### src/rtl/vga_scanout.sv
// vga_scanout: programmable VGA sync/blank timing, scrolled and pixel-replicated
// framebuffer addressing, and colour output realigned to the sync stream
// across the framebuffer read latency. Runs entirely on the pixel clock.
module vga_scanout #(
    parameter int H_ACTIVE   = 640,
    parameter int H_FP       = 16,
    parameter int H_SYNC     = 96,
    parameter int H_BP       = 48,
    parameter int V_ACTIVE   = 480,
    parameter int V_FP       = 10,
    parameter int V_SYNC     = 2,
    parameter int V_BP       = 33,
    parameter int IMG_W_LOG2 = 8,
    parameter int IMG_H_LOG2 = 8,
    parameter int ADDR_W     = 19,
    parameter int MEM_LAT    = 2
) (
    input  logic                  clk,
    input  logic                  rst_n,
    input  logic [7:0]            q_b,
    input  logic [IMG_W_LOG2-1:0] h_offset,
    input  logic [IMG_H_LOG2-1:0] v_offset,
    input  logic [1:0]            scale,
    input  logic                  mode,
    input  logic [7:0]            border,
    output logic [ADDR_W-1:0]     address_b,
    output logic                  vga_hsync,
    output logic                  vga_vsync,
    output logic                  sync_blank,
    output logic                  sync_b,
    output logic [7:0]            red,
    output logic [7:0]            green,
    output logic [7:0]            blue,
    output logic                  frame_start
);

    localparam int H_TOT = H_ACTIVE + H_FP + H_SYNC + H_BP;
    localparam int V_TOT = V_ACTIVE + V_FP + V_SYNC + V_BP;
    localparam int HC_W  = $clog2(H_TOT);
    localparam int VC_W  = $clog2(V_TOT);

    localparam logic [31:0] H_ACT_C  = 32'(H_ACTIVE);
    localparam logic [31:0] V_ACT_C  = 32'(V_ACTIVE);
    localparam logic [31:0] H_LAST_C = 32'(H_TOT - 1);
    localparam logic [31:0] V_LAST_C = 32'(V_TOT - 1);
    localparam logic [31:0] HS_BEG_C = 32'(H_ACTIVE + H_FP);
    localparam logic [31:0] HS_END_C = 32'(H_ACTIVE + H_FP + H_SYNC);
    localparam logic [31:0] VS_BEG_C = 32'(V_ACTIVE + V_FP);
    localparam logic [31:0] VS_END_C = 32'(V_ACTIVE + V_FP + V_SYNC);
    localparam logic [31:0] IMG_W_C  = 32'(1) << IMG_W_LOG2;
    localparam logic [31:0] IMG_H_C  = 32'(1) << IMG_H_LOG2;

    // Per-pixel attributes that travel alongside the memory read.
    typedef struct packed {
        logic active;
        logic in_window;
        logic hs_on;      // sync asserted (polarity applied at the pins)
        logic vs_on;
        logic mode;
        logic first;      // hc==0 && vc==0
    } tag_t;

    logic [HC_W-1:0]       hc;
    logic [VC_W-1:0]       vc;
    logic [31:0]           hc32;
    logic [31:0]           vc32;
    logic                  h_last;
    logic                  v_last;

    logic [IMG_W_LOG2-1:0] sh_h;
    logic [IMG_H_LOG2-1:0] sh_v;
    logic [1:0]            sh_scale;
    logic                  sh_mode;

    logic [31:0]           win_w;
    logic [31:0]           win_h;
    logic [31:0]           hx;
    logic [31:0]           vy;
    logic [IMG_W_LOG2-1:0] ix;
    logic [IMG_H_LOG2-1:0] iy;
    tag_t                  s0;

    tag_t                  pipe [MEM_LAT+1];
    tag_t                  tl;

    assign hc32   = 32'(hc);
    assign vc32   = 32'(vc);
    assign h_last = (hc32 == H_LAST_C);
    assign v_last = (vc32 == V_LAST_C);
    assign sync_b = 1'b0;

    // RGB332 expands each field by bit repetition; grayscale copies to all three.
    function automatic logic [23:0] decode(input logic [7:0] v, input logic rgb332);
        if (rgb332) begin
            return {v[7:5], v[7:5], v[7:6], v[4:2], v[4:2], v[4:3], {4{v[1:0]}}};
        end
        return {v, v, v};
    endfunction

    // Free-running pixel and line counters; frame period is fixed by the timing parameters.
    always_ff @(posedge clk or negedge rst_n) begin
        // NOTE: every register update uses <= so all flops sample pre-edge values together.
        if (!rst_n) begin
            hc <= '0;
            vc <= '0;
        end else if (h_last) begin
            hc <= '0;
            vc <= v_last ? '0 : vc + VC_W'(1);
        end else begin
            hc <= hc + HC_W'(1);
        end
    end

    // Scroll/scale/mode shadows reload only at the last pixel of a frame, so a frame never tears.
    always_ff @(posedge clk or negedge rst_n) begin
        if (!rst_n) begin
            sh_h     <= '0;
            sh_v     <= '0;
            sh_scale <= '0;
            sh_mode  <= 1'b0;
        end else if (h_last && v_last) begin
            sh_h     <= h_offset;
            sh_v     <= v_offset;
            sh_scale <= (scale == 2'd3) ? 2'd2 : scale;
            sh_mode  <= mode;
        end
    end

    // Stage 0: timing flags, image window test and wrapped image coordinates.
    always_comb begin
        // NOTE: everything gets a default before any condition, so no latch can be inferred.
        s0    = '0;
        win_w = IMG_W_C << sh_scale;
        win_h = IMG_H_C << sh_scale;
        hx    = hc32 >> sh_scale;
        vy    = vc32 >> sh_scale;
        ix    = IMG_W_LOG2'(hx + 32'(sh_h));
        iy    = IMG_H_LOG2'(vy + 32'(sh_v));

        s0.active    = (hc32 < H_ACT_C) && (vc32 < V_ACT_C);
        s0.in_window = (hc32 < win_w) && (vc32 < win_h);
        s0.hs_on     = (hc32 >= HS_BEG_C) && (hc32 < HS_END_C);
        s0.vs_on     = (vc32 >= VS_BEG_C) && (vc32 < VS_END_C);
        s0.mode      = sh_mode;
        s0.first     = (hc32 == 32'd0) && (vc32 == 32'd0);
    end

    // Read address is issued only for visible in-window pixels and otherwise holds.
    always_ff @(posedge clk or negedge rst_n) begin
        if (!rst_n) begin
            address_b <= '0;
        end else if (s0.active && s0.in_window) begin
            address_b <= ADDR_W'({iy, ix});
        end
    end

    // Delay line matching the address register plus memory latency.
    always_ff @(posedge clk or negedge rst_n) begin
        // NOTE: the delay line is only a few flops wide, so it is reset; cleared entries
        // mean "blanked, no sync", which keeps the pins quiet until real timing arrives.
        if (!rst_n) begin
            for (int i = 0; i <= MEM_LAT; i++) begin
                pipe[i] <= '0;
            end
        end else begin
            pipe[0] <= s0;
            for (int i = 1; i <= MEM_LAT; i++) begin
                pipe[i] <= pipe[i-1];
            end
        end
    end

    assign tl = pipe[MEM_LAT];

    // Output register: sync, blank and colour leave together, MEM_LAT+2 after stage 0.
    always_ff @(posedge clk or negedge rst_n) begin
        if (!rst_n) begin
            vga_hsync   <= 1'b1;
            vga_vsync   <= 1'b1;
            sync_blank  <= 1'b0;
            frame_start <= 1'b0;
            red         <= '0;
            green       <= '0;
            blue        <= '0;
        end else begin
            vga_hsync   <= ~tl.hs_on;
            vga_vsync   <= ~tl.vs_on;
            sync_blank  <= tl.active;
            frame_start <= tl.first;
            if (!tl.active) begin
                {red, green, blue} <= '0;
            end else if (!tl.in_window) begin
                {red, green, blue} <= decode(border, tl.mode);
            end else begin
                {red, green, blue} <= decode(q_b, tl.mode);
            end
        end
    end

endmodule
### config.mk
export PLATFORM = ihp-sg13g2
export DESIGN_NAME = vga_scanout
export DESIGN_NICKNAME = d
export VERILOG_FILES = /design/src/rtl/vga_scanout.sv
export SDC_FILE = /design/constraint.sdc
export NUM_CORES = 1
export LEC_CHECK = 0
export ABC_AREA = 0
export BUFFER_PORTS_ARGS = -buffer_cell sg13g2_buf_2
export CORE_UTILIZATION = 45
export CTS_CLUSTER_SIZE = 7
export DETAILED_ROUTE_END_ITERATION = 7
export PLACE_DENSITY = 0.64
export REMOVE_ABC_BUFFERS = 1
export SYNTH_ARGS = -nofsm -noshare
export SYNTH_HDL_FRONTEND = slang
export SYNTH_SLANG_ARGS = --single-unit
### constraint.sdc
create_clock -name clk -period 1.9 [get_ports clk]
set_input_delay 0.38 -clock clk [delete_from_list [all_inputs] [get_ports clk]]
set_output_delay 0.38 -clock clk [all_outputs]
set_load 0.02 [all_outputs]
**Yosys cells after proc, flatten, opt, wreduce, memory -nomap -nowiden**

Index checks and enable logic that the tools add are counted.

- Add/subtract/negate cells: 4
- Order comparisons: 8
- Equal/unequal tests: 3
- Shift operators: 3
- Multiplexer cells: 18
- Bitwise gates (word level): 2
- Reductions and logical operators: 9

Operator list:

| kind | count |
|---|---|
| $mux W24 | 4 |
| $logic_not A32 Y1 | 2 |
| $lt A10 B32 Y1 | 2 |
| $mux W8 | 6 |
| $shl A9 B2 Y32 const A | 1 |
| $add A10 B1 Y10 const B | 2 |
| $eq A10 B10 Y1 const B | 2 |
| $lt A10 B10 Y1 const B | 2 |
| $lt A10 B9 Y1 const B | 2 |
| $mux W10 | 2 |
| $shr A10 B2 Y8 | 2 |
| $add A8 B8 Y8 | 2 |
| $ge A10 B10 Y1 const B | 1 |
| $ge A10 B9 Y1 const B | 1 |
| $logic_and A1 B1 Y1 | 7 |
| $mux W1 | 5 |
| $eq A2 B2 Y1 const B | 1 |
| $mux W2 | 1 |
| $not A1 Y1 | 2 |

- Register bits: 101
- Input port bits: 37
- Output and inout bits: 48
- Word-level logic and storage cells: 79

**Logic depth before layout (Yosys ltp)**

Gate-level depths: netlist of the first run.

- Depth after elaboration: 6
- Gate-level depth with buffers: 10

**Least setup slack after synthesis of the first run**

OpenSTA, ideal clock, no wires.

- Path type: register to register
- Start: reg hc[0]
- End: reg vc[8]
- Setup time: 122 ps
- Arrival: 1405 ps
- Setup slack: 373 ps
- Stages on the path, launching flop included: 11
- Path buffers: 2
- Period minus slack after synthesis: 1527 ps
- Cells stage by stage: dfrbpq_1 buf_16 nand4_1 nor2_2 and4_1 buf_8 and3_2 nand2_2 nor2_2 nand4_1 xnor2_1

- Cells in the longest elaborated chain, start to end: 1

Ends and longest elaborated chain:

| what | RTL line | text |
|---|---|---|
| from (decl) | 63 | `logic [HC_W-1:0] hc;` |
| from (signal assigned) | 110 | `hc <= hc + HC_W'(1);` |
| $eq A10 B10 Y1 | 88 | `assign h_last = (hc32 == H_LAST_C);` |
| to (signal assigned) | 108 | `vc <= v_last ? '0 : vc + VC_W'(1);` |
| to (decl) | 64 | `logic [VC_W-1:0] vc;` |

Every way passes these cells.
A chain may end at the register's enable or synchronous reset.

**Final worst setup path of the first run**

- Start: reg sh_scale[1]
- End: reg address_b[15]

- Cells in the longest elaborated chain, start to end: 4
- Elaborated cells on any way between the ends: 7
- Those cells by class: add/sub (1); order compare (2); shift (2); reduce/logical (2)

Ends and longest elaborated chain:

| what | RTL line | text |
|---|---|---|
| from (decl) | 72 | `logic [1:0] sh_scale;` |
| from (signal assigned) | 124 | `sh_scale <= (scale == 2'd3) ? 2'd2 : scale;` |
| $shl A9 B2 Y32 | 133, 134 |  |
| $lt A10 B32 Y1 | 141 | `s0.in_window = (hc32 < win_w) && (vc32 < win_h);` |
| $logic_and A1 B1 Y1 | 141 |  |
| $logic_and A1 B1 Y1 | 152 | `end else if (s0.active && s0.in_window) begin` |
| to (signal assigned) | 153 | `address_b <= ADDR_W'({iy, ix});` |
| to (decl) | 26 | `output logic [ADDR_W-1:0] address_b,` |

Several ways; a longest one is shown, not always the timed one.

==> key figures, run 1 <==
Power
  • Switching Fraction: 14.4%
  • Clock network fraction of total power: 39.2%
  • Worst vdd ir: 4440 uV
  • Power per cell area: 444 nW/um2
  • Reg power frac: between 50% and 60%
  • Leak Pwr: roughly 700 nW
  • Combinational fraction of design power: between 2 and 3%
  • NetSw: 0.000697 W
  • Pint: slightly above 0.004 W

Worst setup path
  • WS Path Type: flop to flop
  • CP max stage delay: around 260 ps
  • CP Data Required Time: 2080 ps
  • Type of origin of the critical path: flop
  • Peak fanout along the critical path: 7
  • CP dominant cell by count: mux2_1
  • CP Data Arrival Time: 1900 ps
  • Slowest-stage cell, CP: dfrbpq_1
  • Critical path cell sequence: buf_1 > mux2_1 > mux2_1 > a22oi_1 > o21ai_1 > nor3_2 > a221oi_1 > or4_1 > nand3_1
  • Critical Path Sink Type: flop

GRT
  • Total gr overflow: 0
  • Initial antenna violation count: 0
  • GRT Total Usage: 6.67%
  • Pin count of the biggest net entering global routing: 17
  • First-pass GRT wire length: 25,500 um
  • Vias in the first global route: 3,869

Layout
  • Layout Utilization: 52.2%
  • Fin nets: ~640
  • Final instance area: 10,900 um2
  • FILL cells: 1,149
  • Area growth syn-to-layout: 13.9%
  • Share of cells above drive strength 1: 19.3%
  • Antenna Cells: 0

Clocking
  • Register clock-pin slew on the reported worst setup and hold paths: 30 ps
  • Hold buffers post-CTS: 0
  • Clk Tree Root Cell: buf_8
  • TritonCTS Buffers: 17
  • Post-CTS sizing: 0
  • Max Root-Sink Buffers: 2
  • H-tree levels: 4
  • Setup repair bufs after CTS: 0
  • Clk sinks: 101
  • TritonCTS clock tree: done
  • Worst-skew pair later-pin latency: ~300 ps

Synth
  • Yosys cell types: 38
  • Syn Std Cell Area: 9570 um2
  • Cell taking the most area after synthesis: dfrbpq_1
  • Post-synthesis sequential area ratio: 51.7%
  • Synth top area cells: dfrbpq_1, mux2_1, xnor2_1, nand2_1, o21ai_1
  • Top FF cell, synth: dfrbpq_1
  • Synth warnings: 1
  • Synth Instances: 495
  • Syn avg cell area: 19.3 um2
  • Seq cells post-synth: a little over 100
  • Yosys top cell area share: about half

Drt
  • Metal4 WL: 168 um
  • DRC Markers: 0
  • 1st-pass router iterations: 4
  • WL final: about 16,000 um
  • Vias post-DR: 3,776
  • Vias/cell: just over 6
  • Metal2 WL: around 8700 um
  • Initial DRC Count: 201
  • WL/cell: 26.2 um
  • Max Used Layer: Metal5
  • DR WL Metal3: around 7000 um
  • Routed Antenna Nets: 0

Floorplanning
  • Die Width: 181 um
  • Initial core utilization: between 40% and 50%
  • Row Count: 38
  • Full die area: 32,700 um2
  • Tapcells: 0
  • Chip height: between 150 and 200 um
  • Boundary Pins: 85
  • Total core area: 20,900 um2

STA
  • Max-fanout violation count: 1
  • Worst slew margin: approximately 88%
  • TNS Setup: 0 ps
  • Slew Limit Fails: 0
  • Slew of the pin with the lowest slew margin: 296 ps
  • Final min period: 1720 ps
  • Fmax: roughly 580 MHz
  • Setup-failing EPs final: 0
  • Period utilisation layout: 90.8%
  • Setup ws final: about 180 ps
  • RSZ-0062 raised after global routing: false
  • Fin. Hold Viols: 0
  • Skew final: 4.65 ps

Place
  • Placed cell area: ~10,000 um2
  • DP Wirelength: 12,500 um
  • Gp weighted congestion: between 0.5 and 0.6
  • Pre-CTS setup slack: 122 ps
  • Port Buffers: 80

Hold path
  • Hold Crit Class: flop to flop

Status
  • Failing checks: max-fanout violations
  • Outcome: finished with violations

Run
  • Max-capacitance violation count: 0
==> flip-flops by register name, indices dropped and copies added, names as in the netlist, 2 cells and up <==
signal	cells
red	8
sh_v	8
sh_h	8
vc	10
pipe	18
hc	10
sh_scale	2
blue	8
address_b	16
green	8
==> cells in the final DEF (no fill, tap or decap), types with 2 or more instances in the layout <==
cell type  count
nor4_1         5
nand2b_1       3
dfrbpq_1     101
buf_2         89
a221oi_1       8
o21ai_1       41
and3_1         3
xnor2_1       32
mux2_2         2
nand3b_1       3
or2_1          4
nand3_1       10
buf_1         36
nor2_1        23
xor2_1         8
or4_1          2
inv_1         34
and2_1        26
a21oi_1        5
nand4_1        7
nor3_2         2
a21o_1         7
a22oi_1        7
buf_16        16
mux4_1         9
tielo          4
nor2_2         2
mux2_1        46
nor3_1         9
nand2_1       52
nor2b_1        3
==> area by class of cell <==
| type | instances | area (um2) | share of cell area, % |
|---|---|---|---|
| tie | 4 | 29.0 | 0.266 |
| sequential | 101 | 4950 | 45.4 |
| inverter | 24 | 132 | 1.22 |
| multi-input combinational | 324 | 3900 | 35.7 |
| timing repair buffer | 126 | 1080 | 9.94 |
| clock buffer | 17 | 749 | 6.88 |
| clock inverter | 11 | 59.9 | 0.549 |
==> path summary, 6_finish.rpt <==
path / from / end / slack, ps / cells past startpoint
worst max-delay path: sh_scale[1]$_DFFE_PN0P_ / address_b[15]$_DFFE_PN0P_ / 180 / 9
worst min-delay path: pipe[10]$_DFF_PN0_ / pipe[4]$_DFF_PN0_ / 190 / 0
worst max register to register: sh_scale[1]$_DFFE_PN0P_ / address_b[15]$_DFFE_PN0P_ / 180 / 9
worst min register to register: pipe[10]$_DFF_PN0_ / pipe[4]$_DFF_PN0_ / 190 / 0
max in group asynchronous: rst_n / sh_h[5]$_DFFE_PN0P_ / 1130 / 3
min in group asynchronous: rst_n / vc[6]$_DFFE_PN0P_ / 320 / 1
==> power groups by stage <==
| stage | Sequential [W] | Combinational [W] | Clock (W) |
|---|---|---|---|
| 3_3_place_gp | 0.00284 | 0.000128 | 0 |
| 4_1_cts | 0.00282 | 0.000132 | 0.00194 |
| 3_5_place_dp | 0.00284 | 0.000131 | 0 |
| 6_report | 0.00282 | 0.000129 | 0.00190 |
| 5_1_grt | 0.00282 | 0.000141 | 0.00203 |
| 2_1_floorplan | 0.00286 | 0.0000257 | 0 |
==> metrics by stage <==
step	std cells	total power (W)	hold slack, ps
after floorplan	453	0.00288	184
after global placement	579	0.00297	184
after detailed placement	579	0.00297	184
after CTS	607	0.00489	187
after global routing	607	0.00498	194
final	607	0.00484	191
==> cell usage after synthesis (3+ instances only) <==
library cell / count
dfrbpq_1: 101
and2_1: 26
a221oi_1: 8
mux4_1: 9
nand2b_1: 3
nor4_1: 5
buf_2: 5
nand2_1: 52
nand3b_1: 3
buf_4: 7
buf_1: 22
nor2_1: 23
xor2_1: 8
inv_1: 23
a21o_1: 7
a21oi_1: 6
mux2_1: 46
or2_1: 4
o21ai_1: 41
a22oi_1: 7
nor2b_1: 3
buf_8: 10
nand3_1: 10
nor3_1: 9
and3_1: 3
xnor2_1: 32
nand4_1: 7
==> logic make-up (layout without fill, tap and decap cells) <==
kind of cell | count (synthesis) | in the layout | share of synthesized area [%]
flip-flops | 101 | 101 | 51.7
XOR/XNOR | 40 | 40 | 6.07
AO/OA/AOI/OAI | 69 | 69 | 7.40
buffers and inverters | 69 | 178 | 7.53
multiplexers | 57 | 57 | 12.7
AND/OR/NAND/NOR | 158 | 158 | 14.5
other | 1 | 4 | 0.0759
==> layer usage <==
metal / global-route usage, % / vias up
Metal1: - / 1988
Metal2: 16.9 / 1732
Metal3: 10.5 / 54
Metal4: 0 / 2
Metal5: 0 / -
==> critical path, delay by kind of cell (launching register included) <==
kind            cells  cell delay [ps]
compound gates      3              340
buf+inv             1              200
flops               1              260
mux                 2              390
simple gates        3              420
(Power assumes the default switching activity.)
==> inputs of run 2 (changes only) <==
--- a/config.mk
+++ b/config.mk
@@ -7,10 +7,11 @@
 export LEC_CHECK = 0
 export ABC_AREA = 0
 export BUFFER_PORTS_ARGS = -buffer_cell sg13g2_buf_2
-export CORE_UTILIZATION = 45
+export CORE_ASPECT_RATIO = 0.7
+export CORE_UTILIZATION = 29
 export CTS_CLUSTER_SIZE = 7
 export DETAILED_ROUTE_END_ITERATION = 7
-export PLACE_DENSITY = 0.64
+export PLACE_DENSITY = 0.43
 export REMOVE_ABC_BUFFERS = 1
 export SYNTH_ARGS = -nofsm -noshare
 export SYNTH_HDL_FRONTEND = slang
==> run 2 against run 1 <==
The run still ends with max-fanout violations unresolved. Global-route usage down 1.6 points. Routed wire length up 12%. First-iteration DRC count down 4.0%. Combinational power about the same. Flip-flop and latch count unchanged. Maximum frequency up 2.2%. Clock skew up 6.0 ps. Critical path depth unchanged. Non-clock buffer count up 5. Utilization down 18 points. Critical path type unchanged.
==> key figures, run 2 (synthesis gave the netlist of run 1 again) <==
Layout
  • Area growth syn-to-layout: 14.3%
  • Final instance area: 10,900 um2 (+0.37%)
  • Antenna Cells: 0 (unchanged)
  • FILL cells: 2,059 (+79%)
  • Largest registers: pipe: 18 flops, address_b: 16 flops
  • Largest register FFs: 18 (unchanged)
  • Most common cell after layout, fill and taps aside: dfrbpq_1
  • Top reg by flops: pipe
  • Most frequent cells in the layout: dfrbpq_1, buf_2, nand2_1
  • Fin nets: 640 (+0.79%)
  • Share of cells above drive strength 1: 18.5% (-0.81 points)

Worst setup path
  • Critical R2R Capture: address_b[6]$_DFFE_PN0P_
  • Crit path max-delay family: compound AO/OA/AOI/OAI gates
  • Buf/Inv on CP: 1 (unchanged)
  • Slowest-stage cell, CP: a221oi_1
  • CP Data Required Time: 2080 ps (about the same)
  • R2R cell count: 9 (unchanged)
  • Type of origin of the critical path: flop
  • Reg2Reg Setup Slack: 210 ps (+40 ps)
  • Peak fanout along the critical path: 6 (-1)
  • Critical path depth: 9 (unchanged)
  • WS Path Type: flop to flop
  • CP Data Arrival Time: 1870 ps (-30 ps)
  • FF-to-FF Start: sh_scale[1]$_DFFE_PN0P_
  • Critical path cell sequence: buf_1 > mux2_2 > and2_1 > a221oi_1 > a22oi_1 > o21ai_1 > a221oi_1 > or4_1 > nand3_1
  • CP dominant cell by count: a221oi_1
  • Critical Path Sink Type: flop
  • CP max stage delay: 220 ps (-40 ps)

Clocking
  • Clk Tree Root Cell: buf_8
  • TritonCTS Buffers: 17 (unchanged)
  • TritonCTS clock tree: done
  • H-tree levels: 4 (unchanged)
  • Worst-skew pair later-pin latency: 300 ps (about the same)
  • Max Root-Sink Buffers: 2 (unchanged)
  • Hold buffers post-CTS: 0 (unchanged)
  • Clk sinks: 101 (unchanged)
  • Register clock-pin slew on the reported worst setup and hold paths: 30 ps (about the same)

Place
  • Gp weighted congestion: 0.472 (-10%)
  • DP Wirelength: 14,100 um (+13%)
  • Port Buffers: 80 (unchanged)
  • Placed cell area: 10,100 um2 (+0.31%)
  • Pre-CTS setup slack: 167 ps (+45.4 ps)

Hold path
  • Hold_sp: pipe[14]$_DFF_PN0_
  • Min-Delay Path Depth: 0 (unchanged)
  • Hold Crit Class: flop to flop
  • Hold endpoint: pipe[8]$_DFF_PN0_

STA
  • Period utilisation layout: 88.8% (-2.0 points)
  • Fin. Hold Viols: 0 (unchanged)
  • Fmax: 593 MHz (+2.2%)
  • Slew Limit Fails: 0 (unchanged)
  • Final min period: 1690 ps (-37.4 ps)
  • Setup-failing EPs final: 0 (unchanged)
  • Worst slew margin: 89.4% (+1.2 points)
  • RSZ-0062 raised after global routing: false
  • Slew of the pin with the lowest slew margin: 265 ps (-30.7 ps)
  • TNS Setup: 0 ps (unchanged)
  • Max-fanout violation count: 1 (unchanged)
  • Skew final: 10.7 ps (+6.01 ps)
  • Min Hold Slack: 188 ps (-3.20 ps)
  • Setup ws final: 213 ps (+37.4 ps)

Floorplanning
  • Die Width: 252 um (+39%)
  • Chip height: 187 um (+3.4%)
  • Row Count: 39 (+2.6%)
  • Total core area: 31,900 um2 (+53%)
  • Initial core utilization: 30.0% (-16 points)
  • Full die area: 47,100 um2 (+44%)
  • Boundary Pins: 85 (unchanged)
  • Tapcells: 0 (unchanged)

GRT
  • Initial antenna violation count: 0 (unchanged)
  • First-pass GRT wire length: 27,200 um (+6.8%)
  • Pin count of the biggest net entering global routing: 17 (unchanged)
  • GRT Total Usage: 5.11% (-1.6 points)
  • Vias in the first global route: 3,927 (+1.5%)
  • Total gr overflow: 0 (unchanged)

Power
  • Switching Fraction: 15.0% (+0.56 points)
  • Leak Pwr: 1370 nW (+97%)
  • Worst vdd ir: 4500 uV (+1.4%)
  • Power per cell area: 446 nW/um2 (+0.35%)
  • Overall Power: 0.00488 W (+0.72%)
  • Reg power frac: 57.8% (-0.4 points)
  • Clock network fraction of total power: 39.5% (+0.3 points)
  • Pint: 0.00415 W (about the same)
  • NetSw: 0.000730 W (+4.7%)
  • Combinational fraction of design power: 2.7% (about the same)

Drt
  • WL/cell: 29.0 um (+11%)
  • Initial DRC Count: 193 (-4.0%)
  • Vias/cell: 6.04 (-2.9%)
  • Metal2 WL: 8990 um (+3.2%)
  • DRC Markers: 0 (unchanged)
  • 1st-pass router iterations: 4 (unchanged)
  • Vias post-DR: 3,698 (-2.1%)
  • Routed Antenna Nets: 0 (unchanged)
  • Metal4 WL: 65 um (-61%)
  • WL final: 17,700 um (+12%)
  • DR WL Metal3: 8680 um (+24%)

Status
  • Outcome: finished with violations
  • Failing checks: max-fanout violations

Run
  • Max-capacitance violation count: 0 (unchanged)
## run 2: changes by cell type in the layout (fill, tap and decap cells not counted), sizes merged
| cell | change |
|---|---|
| buf | +5 |
## run 2: metal layers
metal | vias to the layer above | part of all wire [%] | GRT usage, %
Metal5 | - | 0 | 0
Metal1 | 1985 | - | -
Metal4 | 0 | 0.37 | 0
Metal2 | 1693 | 51 | 11.7
Metal3 | 20 | 49 | 9.06
## run 2: worst max-delay path by stage
stage	start	endpoint
6_report	sh_scale[1]$_DFFE_PN0P_	address_b[6]$_DFFE_PN0P_
5_1_grt	sh_scale[1]$_DFFE_PN0P_	address_b[6]$_DFFE_PN0P_
4_1_cts	sh_scale[1]$_DFFE_PN0P_	address_b[6]$_DFFE_PN0P_
3_5_place_dp	sh_scale[1]$_DFFE_PN0P_	address_b[6]$_DFFE_PN0P_
3_3_place_gp	sh_scale[1]$_DFFE_PN0P_	address_b[6]$_DFFE_PN0P_
2_1_floorplan	hc[1]$_DFF_PN0_	sh_scale[1]$_DFFE_PN0P_
## run 2: final cells by class
type | count | area [um2] | share of cell area [%]
flip-flops and latches | 101 | 4950 | 45.3
multi-input cells | 324 | 3890 | 35.6
repair buffers | 131 | 1130 | 10.3
clock buffers | 17 | 749 | 6.85
inverters | 24 | 132 | 1.21
clock inverters | 11 | 59.9 | 0.547
tie cells | 4 | 29.0 | 0.265
## run 2: per-stage QoR
stage	utilization, %	cells
after floorplan	-	453
after global placement	31.7	582
final	34.3	612
after global routing	34.3	612
after detailed placement	31.7	582
after CTS	34.2	610
## run 2: worst reg2reg max path: cells and delay by family (launching register included)
family          cells  stage delay [ps]
flops               1              210
mux                 1              210
buf+inv             1              110
compound gates      4              660
simple gates        3              370
## run 2: power by group through the flow
stage | Combinational (W) | Clock [W] | Sequential, W
3_3_place_gp | 0.000134 | 0 | 0.00284
2_1_floorplan | 0.0000257 | 0 | 0.00286
5_1_grt | 0.000144 | 0.00206 | 0.00282
3_5_place_dp | 0.000134 | 0 | 0.00284
6_report | 0.000131 | 0.00193 | 0.00282
4_1_cts | 0.000135 | 0.00198 | 0.00282
## run 2: repair_timing
item | CTS | global route
gates resized for setup | 0 | 1
endpoints found under the setup margin | 0 | 3
setup buffers | 0 | 2
==> inputs of run 3 (changes only) <==
--- a/config.mk
+++ b/config.mk
@@ -9,6 +9,7 @@
 export BUFFER_PORTS_ARGS = -buffer_cell sg13g2_buf_2
 export CORE_ASPECT_RATIO = 0.7
 export CORE_UTILIZATION = 29
+export CTS_BUF_LIST = sg13g2_buf_8
 export CTS_CLUSTER_SIZE = 7
 export DETAILED_ROUTE_END_ITERATION = 7
 export PLACE_DENSITY = 0.43
==> run 3 against run 2 <==
The run still ends with max-fanout violations unresolved. Setup slack got worse by 19 ps. Utilization decreased by 1.1 points. Maximum frequency down 1.1%. Largest cell class unchanged. Largest power group unchanged. Sequential power hardly changed.
==> key figures, run 3 (synthesis gave the netlist of run 1 again) <==
Drt
  • WL final: 17,800 um (+0.46%)
  • Vias post-DR: 3,743 (+1.2%)
  • Initial DRC Count: 186 (-3.6%)
  • Routed Antenna Nets: 0 (unchanged)
  • 1st-pass router iterations: 4 (unchanged)
  • DRC Markers: 0 (unchanged)
  • WL/cell: 29.2 um (+0.62%)
  • Vias/cell: 6.13 (+1.4%)

Worst setup path
  • Type of origin of the critical path: flop
  • Critical R2R Capture: address_b[13]$_DFFE_PN0P_
  • Critical path startpoint: sh_scale[1]$_DFFE_PN0P_
  • R2R cell count: 9 (unchanged)
  • End of the critical path: address_b[13]$_DFFE_PN0P_
  • CP Data Arrival Time: 1810 ps (-60 ps)
  • FF-to-FF Start: sh_scale[1]$_DFFE_PN0P_
  • CP max stage delay: 230 ps (about the same)
  • Reg2Reg Setup Slack: 190 ps (-20 ps)
  • WS Path Type: flop to flop
  • Critical path cell sequence: buf_2 > mux2_1 > nor2b_1 > a221oi_1 > a22oi_1 > nor3_2 > a21oi_1 > xnor2_1 > o21ai_1
  • Peak fanout along the critical path: 8 (+2)
  • CP Data Required Time: 2010 ps (-70 ps)
  • Critical Path Sink Type: flop
  • Slowest-stage cell, CP: dfrbpq_2

STA
  • Slew Limit Fails: 0 (unchanged)
  • Fmax: 586 MHz (-1.1%)
  • Final min period: 1710 ps (+18.9 ps)
  • Setup-failing EPs final: 0 (unchanged)
  • Max-fanout violation count: 1 (unchanged)
  • Period utilisation layout: 89.8% (+1.0 points)
  • Skew final: 9.68 ps (-0.982 ps)
  • TNS Setup: 0 ps (unchanged)
  • RSZ-0062 raised after global routing: false
  • Slew of the pin with the lowest slew margin: 265 ps (-0.486 ps)
  • Worst slew margin: 89.4% (about the same)
  • Fin. Hold Viols: 0 (unchanged)

Floorplanning
  • Tapcells: 0 (unchanged)
  • Die Width: 252 um (unchanged)
  • Initial core utilization: 30.0% (unchanged)
  • Boundary Pins: 85 (unchanged)
  • Row Count: 39 (unchanged)
  • Chip height: 187 um (unchanged)
  • Full die area: 47,100 um2 (unchanged)
  • Total core area: 31,900 um2 (unchanged)

Layout
  • Area growth syn-to-layout: 10.6%
  • Largest register FFs: 18 (unchanged)
  • Most common cell after layout, fill and taps aside: dfrbpq_1
  • Top reg by flops: pipe
  • Final instance area: 10,600 um2 (-3.3%)
  • Final non-filler cell total: 611 (-0.16%)
  • Share of cells above drive strength 1: 18.5% (+0.030 points)
  • Fin nets: 639 (-0.16%)
  • Most frequent cells in the layout: dfrbpq_1, buf_2, nand2_1
  • Antenna Cells: 0 (unchanged)
  • Largest registers: pipe: 18 flops, address_b: 16 flops

Status
  • Failing checks: max-fanout violations
  • Outcome: finished with violations

GRT
  • Initial antenna violation count: 0 (unchanged)
  • GRT Total Usage: 5.13% (+0.016 points)
  • Total gr overflow: 0 (unchanged)
  • First-pass GRT wire length: 27,300 um (+0.24%)
  • Vias in the first global route: 3,925 (-0.051%)
  • Pin count of the biggest net entering global routing: 17 (unchanged)

Power
  • Leak Pwr: 1380 nW (+0.80%)
  • Combinational fraction of design power: 3.1% (+0.4 points)
  • Worst vdd ir: 4720 uV (+4.8%)
  • Reg power frac: 67.6% (+9.8 points)
  • Pint: 0.00354 W (-15%)
  • Overall Power: 0.00417 W (-15%)
  • NetSw: 0.000630 W (-14%)
  • Switching Fraction: 15.1% (+0.15 points)
  • Clock network fraction of total power: 29.3% (-10 points)
  • Power per cell area: 394 nW/um2 (-12%)

Place
  • Placed cell area: 10,100 um2 (unchanged)
  • DP Wirelength: 14,100 um (unchanged)
  • Gp weighted congestion: 0.472 (unchanged)
  • Port Buffers: 80 (unchanged)
  • Dpl cells: 582 (unchanged)

Clocking
  • Max Root-Sink Buffers: 2 (unchanged)
  • Clk sinks: 101 (unchanged)
  • Worst-skew pair later-pin latency: 240 ps (-60 ps)
  • TritonCTS Buffers: 17 (unchanged)
  • Clk Tree Root Cell: buf_8
  • H-tree levels: 4 (unchanged)
  • Register clock-pin slew on the reported worst setup and hold paths: 40 ps (about the same)
  • TritonCTS clock tree: done

Hold path
  • Hold Crit Class: flop to flop

Run
  • Max-capacitance violation count: 0 (unchanged)
==> run 3: changes by cell type in the layout (fill, tap and decap cells not counted), sizes merged <==
cell,change
buf,-1
==> run 3: layer usage <==
layer   GRT usage (%)  vias up  part of all wire (%)  routed length (um)
Metal5              0        -                 0.011                   2
Metal4              0        2                  0.54                  97
Metal3           9.07       34                    49                8710
Metal2           11.7     1724                    51                9020
Metal1              -     1983                     -                   -
==> run 3: worst min-delay path by stage <==
stage / from / cells after the start / endpoint
2_1_floorplan: pipe[0]$_DFF_PN0_ / 0 / frame_start$_DFF_PN0_
3_5_place_dp: pipe[17]$_DFF_PN0_ / 0 / pipe[11]$_DFF_PN0_
3_3_place_gp: pipe[0]$_DFF_PN0_ / 0 / frame_start$_DFF_PN0_
6_report: pipe[3]$_DFF_PN0_ / 0 / vga_hsync$_DFF_PN1_
4_1_cts: pipe[17]$_DFF_PN0_ / 0 / pipe[11]$_DFF_PN0_
5_1_grt: pipe[17]$_DFF_PN0_ / 0 / pipe[11]$_DFF_PN0_
==> run 3: stage by stage <==
| step | hold slack, ps | setup slack (ps) | util (%) |
|---|---|---|---|
| 4_1_cts | 189 | 154 | 33.1 |
| 6_report | 191 | 194 | 33.2 |
| 3_3_place_gp | 184 | 226 | 31.7 |
| 3_5_place_dp | 184 | 167 | 31.7 |
| 2_1_floorplan | 184 | 86.5 | - |
| 5_1_grt | 192 | 9.25 | 33.2 |
==> run 3: timing repair <==
item	4_1_cts	5_1_grt
hold buffers	0	0
setup endpoints to repair	0	3
resized for setup	0	1
setup buffers	0	2
==> run 3: critical path, delay by kind of cell, from the launching register on <==
family                    cells  cell delay [ps]
and+or+nand+nor               2              250
muxes                         1              210
buffers and inverters         1              140
DFF                           1              230
AOI/OAI and AO/OA             4              600
xor gates and xnor gates      1              130
==> run 3: final cells by class <==
type,count,area [um2]
clock buffers,17,401
clock inverters,11,59.9
fillers,2088,21300
inverters,24,132
multi-input cells,324,3890
flip-flops and latches,101,4950
tie cells,4,29.0
repair buffers,130,1120
==> run 3: power by group through the flow <==
stage	clock network, W	registers, W	logic (W)
after detailed placement	0	0.00284	0.000134
after CTS	0.00126	0.00281	0.000135
after global placement	0	0.00284	0.000134
after floorplan	0	0.00286	0.0000257
after global routing	0.00134	0.00281	0.000144
final	0.00122	0.00282	0.000131
